## config.mk

```make
export PLATFORM = ihp-sg13g2
export DESIGN_NAME = mem_access
export DESIGN_NICKNAME = d
export VERILOG_FILES = /design/src/rtl/mem_access_pkg.sv /design/src/rtl/mem_access_load_extend.sv /design/src/rtl/mem_access.sv
export SDC_FILE = /design/constraint.sdc
export NUM_CORES = 1
export LEC_CHECK = 0
export BUFFER_PORTS_ARGS = -buffer_cell sg13g2_buf_2
export CAP_MARGIN = 5
export CORE_MARGIN = 22
export CORE_UTILIZATION = 30
export DETAILED_ROUTE_END_ITERATION = 10
export SYNTH_ARGS = -nofsm -noshare
export SYNTH_HDL_FRONTEND = slang
export SYNTH_SLANG_ARGS = --single-unit
```

## constraint.sdc

```tcl
create_clock -name clk -period 1 [get_ports clk]
set_input_delay 0 -clock clk [delete_from_list [all_inputs] [get_ports clk]]
set_output_delay 0 -clock clk [all_outputs]
set_load 0.005 [all_outputs]
```

## src/rtl/mem_access_pkg.sv

```systemverilog
// mem_access_pkg: shared widths, micro-op codes and FSM encoding for the MEM stage.
// Defines mem_op codes (NONE, LB, LBU, LH, LHU, LW, SB, SH, SW) and the IDLE/ACCESS state type.
// Helper functions classify stores and detect misaligned halfword/word addresses.
package mem_access_pkg;

    localparam int WORD_WIDTH      = 32;
    localparam int MEM_OP_WIDTH    = 4;
    localparam int REG_ADDR_W      = 5;
    localparam int REG_W_SRC_WIDTH = 2;
    localparam int REG_W_DST_WIDTH = 2;

    localparam logic [MEM_OP_WIDTH-1:0] MEM_OP_NONE = 4'd0;
    localparam logic [MEM_OP_WIDTH-1:0] MEM_OP_LB   = 4'd1;
    localparam logic [MEM_OP_WIDTH-1:0] MEM_OP_LBU  = 4'd2;
    localparam logic [MEM_OP_WIDTH-1:0] MEM_OP_LH   = 4'd3;
    localparam logic [MEM_OP_WIDTH-1:0] MEM_OP_LHU  = 4'd4;
    localparam logic [MEM_OP_WIDTH-1:0] MEM_OP_LW   = 4'd5;
    localparam logic [MEM_OP_WIDTH-1:0] MEM_OP_SB   = 4'd6;
    localparam logic [MEM_OP_WIDTH-1:0] MEM_OP_SH   = 4'd7;
    localparam logic [MEM_OP_WIDTH-1:0] MEM_OP_SW   = 4'd8;

    typedef enum logic {
        MEM_ST_IDLE   = 1'b0,
        MEM_ST_ACCESS = 1'b1
    } mem_state_t;

    function automatic logic is_store(input logic [MEM_OP_WIDTH-1:0] op);
        return (op == MEM_OP_SB) || (op == MEM_OP_SH) || (op == MEM_OP_SW);
    endfunction

    function automatic logic is_misaligned(input logic [MEM_OP_WIDTH-1:0] op,
                                           input logic [1:0] addr_lo);
        logic half_op;
        logic word_op;
        half_op = (op == MEM_OP_LH) || (op == MEM_OP_LHU) || (op == MEM_OP_SH);
        word_op = (op == MEM_OP_LW) || (op == MEM_OP_SW);
        return (half_op && addr_lo[0]) || (word_op && (addr_lo != 2'b00));
    endfunction

endpackage

```

## src/rtl/mem_access_load_extend.sv

```systemverilog
// load_extend: selects the addressed byte/halfword lane of a read word and extends it.
// Ports: mem_op, addr (low 2 address bits), rdata (bus word) in; data (extended result) out.
// Purely combinational; stores and NONE produce zero so the MEM/WB load field stays clean.
module load_extend
    import mem_access_pkg::*;
#(
    parameter int W = WORD_WIDTH
) (
    input  logic [MEM_OP_WIDTH-1:0] mem_op,
    input  logic [1:0]              addr,
    input  logic [W-1:0]            rdata,
    output logic [W-1:0]            data
);

    logic [7:0]  lane_byte;
    logic [15:0] lane_half;

    // Little-endian lanes: byte k lives at bits 8k+7:8k, halfword uses addr[1] only.
    assign lane_byte = rdata[{addr, 3'b000} +: 8];
    assign lane_half = rdata[{addr[1], 4'b0000} +: 16];

    always_comb begin
        data = '0;
        case (mem_op)
            MEM_OP_LB:  data = {{(W-8){lane_byte[7]}}, lane_byte};
            MEM_OP_LBU: data = {{(W-8){1'b0}}, lane_byte};
            MEM_OP_LH:  data = {{(W-16){lane_half[15]}}, lane_half};
            MEM_OP_LHU: data = {{(W-16){1'b0}}, lane_half};
            MEM_OP_LW:  data = rdata;
            default:    data = '0;
        endcase
    end

endmodule

```

## src/rtl/mem_access.sv

```systemverilog
// mem_access: MIPS32 MEM stage; turns load/store micro-ops into one req/ack bus transaction and
// registers MEM/WB results. Ports: EX inputs + in_valid/in_ready/stall, bus_* master, wb_* outputs.
// NONE retires 1 cycle after accept; memory ops hold in_ready low until bus_ack (2 + waits cycles).
// Optional MEM_ALIGN_CHECK_EN adds the misalign output and retires misaligned ops without a bus access.
module mem_access
    import mem_access_pkg::*;
#(
    parameter int W = WORD_WIDTH
) (
    input  logic                       clk,
    input  logic                       rst,
    input  logic                       in_valid,
    output logic                       in_ready,
    output logic                       stall,
    input  logic [MEM_OP_WIDTH-1:0]    mem_op,
    input  logic [W-1:0]               alu_result,
    input  logic [W-1:0]               store_data,
    input  logic [W-1:0]               pc,
    input  logic [REG_ADDR_W-1:0]      rd,
    input  logic [REG_ADDR_W-1:0]      rt,
    input  logic                       reg_write_en,
    input  logic [REG_W_SRC_WIDTH-1:0] reg_write_src,
    input  logic [REG_W_DST_WIDTH-1:0] reg_write_dst,
    output logic                       bus_req,
    output logic                       bus_we,
    output logic [W-1:0]               bus_addr,
    output logic [W/8-1:0]             bus_be,
    output logic [W-1:0]               bus_wdata,
    input  logic [W-1:0]               bus_rdata,
    input  logic                       bus_ack,
    output logic                       wb_valid,
    output logic                       wb_reg_write_en,
    output logic [W-1:0]               wb_alu_result,
    output logic [W-1:0]               wb_mem_data,
    output logic [W-1:0]               wb_pc,
    output logic [REG_ADDR_W-1:0]      wb_rd,
    output logic [REG_ADDR_W-1:0]      wb_rt,
    output logic [REG_W_SRC_WIDTH-1:0] wb_reg_write_src,
    output logic [REG_W_DST_WIDTH-1:0] wb_reg_write_dst
`ifdef MEM_ALIGN_CHECK_EN
    ,
    output logic                       misalign
`endif
);

    localparam int BE_W = W / 8;

    mem_state_t state, next_state;
    logic       accept;
    logic       direct_retire;
    logic       ack_retire;
    logic       misalign_hit;
    logic       misalign_q;

    logic [MEM_OP_WIDTH-1:0]    lat_op;
    logic [W-1:0]               lat_addr;
    logic [W-1:0]               lat_sd;
    logic [W-1:0]               lat_pc;
    logic [REG_ADDR_W-1:0]      lat_rd;
    logic [REG_ADDR_W-1:0]      lat_rt;
    logic                       lat_rwe;
    logic [REG_W_SRC_WIDTH-1:0] lat_src;
    logic [REG_W_DST_WIDTH-1:0] lat_dst;
    logic [W-1:0]               ld_data;

    always_ff @(posedge clk) begin
        if (rst) state <= MEM_ST_IDLE;
        else     state <= next_state;
    end

    always_comb begin
        next_state    = state;
        accept        = 1'b0;
        direct_retire = 1'b0;
        ack_retire    = 1'b0;
        misalign_hit  = 1'b0;
        case (state)
            MEM_ST_IDLE: begin
                if (in_valid) begin
                    accept = 1'b1;
`ifdef MEM_ALIGN_CHECK_EN
                    misalign_hit = is_misaligned(mem_op, alu_result[1:0]);
`endif
                    // NONE and rejected misaligned ops never touch the bus.
                    if ((mem_op == MEM_OP_NONE) || misalign_hit) direct_retire = 1'b1;
                    else                                         next_state    = MEM_ST_ACCESS;
                end
            end
            MEM_ST_ACCESS: begin
                if (bus_ack) begin
                    ack_retire = 1'b1;
                    next_state = MEM_ST_IDLE;
                end
            end
            default: next_state = MEM_ST_IDLE;
        endcase
    end

    assign in_ready = (state == MEM_ST_IDLE);
    assign stall    = ~in_ready;

    always_ff @(posedge clk) begin
        if (rst) begin
            lat_op   <= MEM_OP_NONE;
            lat_addr <= '0;
            lat_sd   <= '0;
            lat_pc   <= '0;
            lat_rd   <= '0;
            lat_rt   <= '0;
            lat_rwe  <= 1'b0;
            lat_src  <= '0;
            lat_dst  <= '0;
        end else if (accept) begin
            lat_op   <= mem_op;
            lat_addr <= alu_result;
            lat_sd   <= store_data;
            lat_pc   <= pc;
            lat_rd   <= rd;
            lat_rt   <= rt;
            lat_rwe  <= reg_write_en;
            lat_src  <= reg_write_src;
            lat_dst  <= reg_write_dst;
        end
    end

    // Bus signals come straight from the latched op, so they are stable for the whole request.
    assign bus_req  = (state == MEM_ST_ACCESS);
    assign bus_we   = bus_req && is_store(lat_op);
    assign bus_addr = {lat_addr[W-1:2], 2'b00};

    always_comb begin
        bus_be    = '1;
        bus_wdata = '0;
        case (lat_op)
            MEM_OP_SB: begin
                bus_be    = BE_W'(1) << lat_addr[1:0];
                bus_wdata = {BE_W{lat_sd[7:0]}};
            end
            MEM_OP_SH: begin
                bus_be    = BE_W'(3) << {lat_addr[1], 1'b0};
                bus_wdata = {(W/16){lat_sd[15:0]}};
            end
            MEM_OP_SW: bus_wdata = lat_sd;
            default: ;
        endcase
    end

    load_extend #(.W(W)) u_load_extend (
        .mem_op (lat_op),
        .addr   (lat_addr[1:0]),
        .rdata  (bus_rdata),
        .data   (ld_data)
    );

    // wb_valid and wb_reg_write_en pulse only on retire; other fields hold until the next retire.
    always_ff @(posedge clk) begin
        if (rst) begin
            wb_valid         <= 1'b0;
            wb_reg_write_en  <= 1'b0;
            wb_alu_result    <= '0;
            wb_mem_data      <= '0;
            wb_pc            <= '0;
            wb_rd            <= '0;
            wb_rt            <= '0;
            wb_reg_write_src <= '0;
            wb_reg_write_dst <= '0;
            misalign_q       <= 1'b0;
        end else begin
            wb_valid        <= 1'b0;
            wb_reg_write_en <= 1'b0;
            misalign_q      <= 1'b0;
            if (direct_retire) begin
                wb_valid         <= 1'b1;
                wb_reg_write_en  <= reg_write_en && !misalign_hit;
                wb_alu_result    <= alu_result;
                wb_mem_data      <= '0;
                wb_pc            <= pc;
                wb_rd            <= rd;
                wb_rt            <= rt;
                wb_reg_write_src <= reg_write_src;
                wb_reg_write_dst <= reg_write_dst;
                misalign_q       <= misalign_hit;
            end else if (ack_retire) begin
                wb_valid         <= 1'b1;
                wb_reg_write_en  <= lat_rwe;
                wb_alu_result    <= lat_addr;
                wb_mem_data      <= ld_data;
                wb_pc            <= lat_pc;
                wb_rd            <= lat_rd;
                wb_rt            <= lat_rt;
                wb_reg_write_src <= lat_src;
                wb_reg_write_dst <= lat_dst;
            end
        end
    end

`ifdef MEM_ALIGN_CHECK_EN
    assign misalign = misalign_q;
`else
    logic unused_misalign;
    assign unused_misalign = misalign_q;
`endif

endmodule

```

# ---- Word-level counts from Yosys, hierarchy flattened
# Index checks and enable logic that the tools add are counted.
dict set report totals {
  in_bits 151
  out_inout_bits 184
  register_bits 228
}
dict set report classes {
  n_eq_ne 8
  n_shift 4
  n_bitwise 1
  reduce_logical 6
  mux 30
}
# operator count
set ops {}
lappend ops {{$pmux W32 S5} 1}
lappend ops {{$mux W32} 4}
lappend ops {{$pmux W32 S3} 1}
lappend ops {{$shiftx A32 B6 Y16} 1}
lappend ops {{$shiftx A32 B6 Y8} 1}
lappend ops {{$mux W5} 4}
lappend ops {{$eq A4 B3 Y1 const B} 4}
lappend ops {{$mux W1} 14}
lappend ops {{$eq A4 B2 Y1 const B} 2}
lappend ops {{$mux W2} 4}
lappend ops {{$pmux W4 S2} 1}
lappend ops {{$eq A4 B1 Y1 const B} 1}
lappend ops {{$eq A4 B4 Y1 const B} 1}
lappend ops {{$logic_not A4 Y1} 1}
lappend ops {{$shl A1 B2 Y4 const A} 1}
lappend ops {{$shl A2 B2 Y4 const A} 1}
lappend ops {{$logic_or A1 B1 Y1} 2}
lappend ops {{$pmux W1 S2} 1}
lappend ops {{$reduce_bool A2 Y1} 1}
lappend ops {{$reduce_or A2 Y1} 1}
lappend ops {{$logic_and A1 B1 Y1} 1}
lappend ops {{$not A1 Y1} 1}

# ---- Depth between registers and ports, before layout
dict set report depth {
  ltp_word 5
  ltp_mapped 9
}

# ---- Modules after synthesis
# A second synthesis with hierarchy kept.
dict set report hier_totals {
  cells_unflattened 1290
  area_unflattened_um2 21327.5
}
# module area_each_um2 seq_area_each_um2 n_inst cells_each
set modules_own_cells {}
lappend modules_own_cells {mem_access 20159.6 11169.4 1 1183}
lappend modules_own_cells {load_extend 1167.9 0.0 1 107}

# ---- Worst setup path after synthesis
# No wires, ideal clock.
dict set report synth_path {
  path_kind {register to register}
  from {reg lat_op[0]}
  to {reg wb_mem_data[12]}
  n_path_buf 2
  stages_incl_launch_ff 7
  required_ps 880
  synth_period_minus_slack_ps 1012
  arrival_time_ps 892
  setup_slack_ps -12
  path_cell_list {dfrbpq_1 -> buf_16 -> inv_8 -> nor4_2 -> buf_8 -> a221oi_1 -> nor2_2}
}
dict set report synth_via {
  elab_chain_len 2
  elab_cells_between_ends 6
  classes_between {eq/ne: 5; mux: 1}
}
# item line
set synth_lines {}
lappend synth_lines {{from (decl)} mem_access.sv:55} ;# logic [MEM_OP_WIDTH-1:0] lat_op;
lappend synth_lines {{from (signal assigned)} mem_access.sv:114} ;# lat_op <= mem_op;
lappend synth_lines {{$eq A4 B3 Y1, or another cell as far along} mem_access_load_extend.sv:24} ;# case (mem_op)
lappend synth_lines {{$pmux W32 S5 (*)} mem_access_load_extend.sv:24}
lappend synth_lines {{to (signal assigned)} mem_access.sv:187} ;# wb_mem_data <= ld_data;
lappend synth_lines {{to (decl)} mem_access.sv:34} ;# output logic [W-1:0] wb_mem_data,
# Every way passes the cells marked *; elsewhere a longest branch is shown, timed or not.
# A chain may end at the register's enable or synchronous reset.

# ---- Final worst setup path
dict set report layout_path {
  from {reg lat_op[0]}
  to {out bus_wdata[26]}
}
dict set report layout_via {
  elab_chain_len 2
  elab_cells_between_ends 4
  classes_between {eq/ne: 3; mux: 1}
}
# item line
set layout_lines {}
lappend layout_lines {{$eq A4 B4 Y1 / $eq A4 B3 Y1 (equally long branches)} mem_access.sv:134} ;# case (lat_op)
lappend layout_lines {{$pmux W32 S3 (*)} mem_access.sv:134}
lappend layout_lines {{to (decl)} mem_access.sv:28} ;# output logic [W-1:0] bus_wdata,
# Marked as above.

==> impl_metrics.prom <==
# TYPE chip_impl_metric gauge
chip_impl_info{name="status",value="finished, violations left"} 1
chip_impl_info{name="violations",value="negative setup slack"} 1
chip_impl_metric{name="htree_levels",unit=""} 3
chip_impl_metric{name="coreArea",unit="um^2"} 70200
chip_impl_metric{name="tap_cells",unit=""} 0
chip_impl_metric{name="min_path_cells",unit=""} 5
chip_impl_metric{name="ant_nets",unit=""} 0
chip_impl_metric{name="fp.dieArea",unit="um^2"} 95800
chip_impl_info{name="synth_common_cells",value="nand2_1, a21oi_1, dfrbpq_1"} 1
chip_impl_metric{name="final_core_util",unit="%"} 51.4
chip_impl_metric{name="hpwl_after_detailed_placement",unit="um"} 46300
chip_impl_metric{name="fanout_violations",unit=""} 0
chip_impl_metric{name="global_route.usage.total",unit="%"} 8.34
chip_impl_metric{name="final_period_minus_worst_setup_slack",unit="ps"} 1270
chip_impl_metric{name="io_buffers",unit=""} 332
chip_impl_info{name="synth_flop_cell",value="dfrbpq_1"} 1
chip_impl_metric{name="layout-area-overhead-vs-synth",unit="%"} 70.8
chip_impl_metric{name="clock_skew",unit="ps"} 10.5
chip_impl_metric{name="powerDensity",unit="nW/um^2"} 674
chip_impl_metric{name="clockBufferDepth",unit=""} 3
chip_impl_metric{name="cts.sink_count",unit=""} 228
chip_impl_info{name="yosysTopAreaCell",value="dfrbpq_1"} 1
chip_impl_metric{name="worst-r2r-cell-count",unit=""} 10
chip_impl_metric{name="grt_pass1_wl",unit="um"} 92000
chip_impl_metric{name="route.detailed.wl_per_inst",unit="um"} 29.2
chip_impl_metric{name="timing_max_transition_violations_final",unit=""} 0
chip_impl_info{name="cts_tree",value="built"} 1
chip_impl_metric{name="boundaryPins",unit=""} 335
chip_impl_metric{name="timing.final.hold_violations",unit=""} 0
chip_impl_metric{name="initial_antenna_violation_count",unit=""} 0
chip_impl_metric{name="firstDrtPassIters",unit=""} 5
chip_impl_metric{name="chipHeight",unit="um"} 310
chip_impl_metric{name="core.rowCount",unit=""} 70
chip_impl_metric{name="setup_viol",unit=""} 147
chip_impl_metric{name="pin_count_of_the_biggest_net_entering_global_routing",unit=""} 9
chip_impl_metric{name="inserted_diodes",unit=""} 0
chip_impl_metric{name="overflow",unit=""} 0
chip_impl_metric{name="place.gp.congestion",unit=""} 0.552
chip_impl_info{name="yosys.cell_count.top_type",value="nand2_1"} 1
chip_impl_metric{name="clkLatencyLatePin",unit="ps"} 300
chip_impl_metric{name="headroom_to_the_max_slew_limit",unit="%"} 90.7
chip_impl_metric{name="max-vdd-ir-drop",unit="uV"} 17000
chip_impl_metric{name="synth.yosys.warnings",unit=""} 1
chip_impl_info{name="kind_of_critical_path",value="register to output pin"} 1
chip_impl_metric{name="first_global_vias",unit=""} 12300
chip_impl_metric{name="worstPathRequired",unit="ps"} 1000
chip_impl_metric{name="leakage",unit="nW"} 2530
chip_impl_metric{name="vias_per_cell",unit=""} 5.45
chip_impl_info{name="cts-root-buf",value="buf_8"} 1
chip_impl_metric{name="holdWs",unit="ps"} 36.5
chip_impl_metric{name="detail_route.wirelength",unit="um"} 65700
chip_impl_metric{name="dieWidth",unit="um"} 310
chip_impl_metric{name="initial_utilization",unit="%"} 30.1
chip_impl_metric{name="ys_seq_area_share",unit="%"} 52.8
chip_impl_metric{name="cts.clk_slew.worst_paths",unit="ps"} 30
chip_impl_metric{name="vias",unit=""} 12200
chip_impl_metric{name="placement.setup.worst_slack",unit="ps"} -217
chip_impl_metric{name="drt_iter0_drc",unit=""} 762
chip_impl_metric{name="achievable-frequency",unit="GHz"} 0.789
chip_impl_metric{name="max_cap_viol_count",unit=""} 0
chip_impl_metric{name="final.period_utilization",unit="%"} 127
chip_impl_metric{name="post_synth_inst_count",unit=""} 1349
chip_impl_metric{name="mapped_cell_area",unit="um^2"} 21200
chip_impl_metric{name="timing.final.ws_setup",unit="ps"} -268
chip_impl_info{name="unrepaired_setup_endpoints_after_global_routing",value="yes"} 1
chip_impl_metric{name="cts-buffers-inserted",unit=""} 38
chip_impl_metric{name="netlist-cell-type-count",unit=""} 35
chip_impl_metric{name="final_net_count",unit=""} 2395
chip_impl_metric{name="arrival_time_of_the_worst_setup_path",unit="ps"} 1270
chip_impl_metric{name="postSynthRegisterBits",unit=""} 228
chip_impl_info{name="timing.critical_path.to_type",value="output pin"} 1
chip_impl_metric{name="drc",unit=""} 0
chip_impl_info{name="hp-class",value="input pin to register"} 1
chip_impl_metric{name="drive_gt1_share",unit="%"} 43.5
chip_impl_info{name="synth.top_cells.by_area",value="dfrbpq_1, nand2_1, a21oi_1"} 1
chip_impl_metric{name="timing.critical_path.fanout_max",unit=""} 8
chip_impl_metric{name="worst_slew_pin_slew",unit="ps"} 232
chip_impl_info{name="critPathLaunchType",value="register"} 1
chip_impl_metric{name="synth_area_per_cell",unit="um^2"} 15.7
chip_impl_metric{name="synth_top_area_share",unit="%"} 52.8
-- critical path, cell delays in order (launching register included) --
cell and delay, ps:
dfrbpq_2 190, buf_8 80, nor4_2 160, buf_2 140, buf_8 90, buf_16 70
a22oi_1 80, inv_1 60, buf_2 90
-- kinds of logic after synthesis --
family	Yosys count	share of synthesized area (%)
simple gates	542	19.2
compound gates	382	17.4
flops	228	52.8
buf+inv	176	8.80
mux	18	1.64
other cells	2	0.0686
xor+xnor	1	0.0686
-- layout make-up --
class	count	area, um^2
multi-input cells	943	9810
fillers	3714	34100
flip-flops and latches	228	11200
clock inverters	1	10.9
tie cells	230	1670
repair buffers	772	11600
clock buffers	41	1660
inverters	31	205
-- power by group --
group          internal (mW)  switching (mW)
clock                   5.31            2.89
combinational           1.70            1.36
sequential              12.9           0.222
-- cells in the final DEF (no fill, tap or decap), types with 7 or more instances in the layout --
cell | synthesis | layout
nor2_1 | 88 | 55
nand2_1 | 413 | 272
buf_8 | 27 | 96
nor2_2 | 6 | 39
inv_1 | 28 | 25
buf_16 | 2 | 96
mux2_1 | 17 | 17
dfrbpq_1 | 228 | 221
a221oi_1 | 16 | 16
a21oi_2 | 13 | 200
buf_2 | 29 | 364
o21ai_1 | 35 | 35
dfrbpq_2 | 0 | 7
buf_1 | 80 | 93
tiehi | 1 | 228
a21oi_1 | 286 | 99
dlygate4sd3_1 | 0 | 149
buf_4 | 7 | 15
a22oi_1 | 27 | 27
and2_1 | 16 | 14
nand2_2 | 1 | 142
-- worst paths after layout --
check                     startpoint                     endpoint  slack (ps)
min reg2reg  lat_sd[17]$_SDFFE_PP0P_      lat_sd[17]$_SDFFE_PP0P_         300
min                        mem_op[2]          wb_valid$_SDFF_PP0_          40
max           lat_op[0]$_SDFFE_PP0P_                bus_wdata[26]        -270
max reg2reg   lat_op[2]$_SDFFE_PP0P_  wb_mem_data[7]$_SDFFE_PP0P_        -200
-- stage by stage --
stage | cells | power [mW] | setup TNS [ps] | cell area [um^2]
finish | 2246 | 24.4 | -15940 | 36100
floorplan | 1577 | 14.0 | 0 | 22800
CTS | 2226 | 24.1 | -14970 | 33800
global route | 2246 | 25.0 | -26370 | 36100
global placement | 1998 | 15.1 | -11500 | 27600
detailed placement | 2001 | 15.2 | -13510 | 27600
-- timing repair --
item,CTS,global route
hold buffers,149,0
setup buffers,36,26
gates resized for setup,268,309
pin swaps,96,126
endpoints found under the setup margin,231,261
endpoints found under the hold margin,227,0
-- metal layers --
metal | track usage (%) | up-vias | wire length (um)
Metal2 | 20.8 | 5637 | 34700
Metal4 | 0.316 | 7 | 3020
Metal1 | - | 6196 | -
Metal5 | 0 | - | 19
Metal3 | 13.1 | 400 | 27900
-- sequential cells by signal, indices dropped and copies added (netlist names), 2 cells and up --
name,count
lat_rt,5
wb_reg_write_dst,2
lat_pc,32
wb_rd,5
lat_addr,32
wb_mem_data,32
wb_alu_result,32
lat_sd,32
lat_op,4
lat_src,2
wb_reg_write_src,2
wb_rt,5
wb_pc,32
lat_rd,5
lat_dst,2
Note: power is estimated with default switching activity, not from simulation.
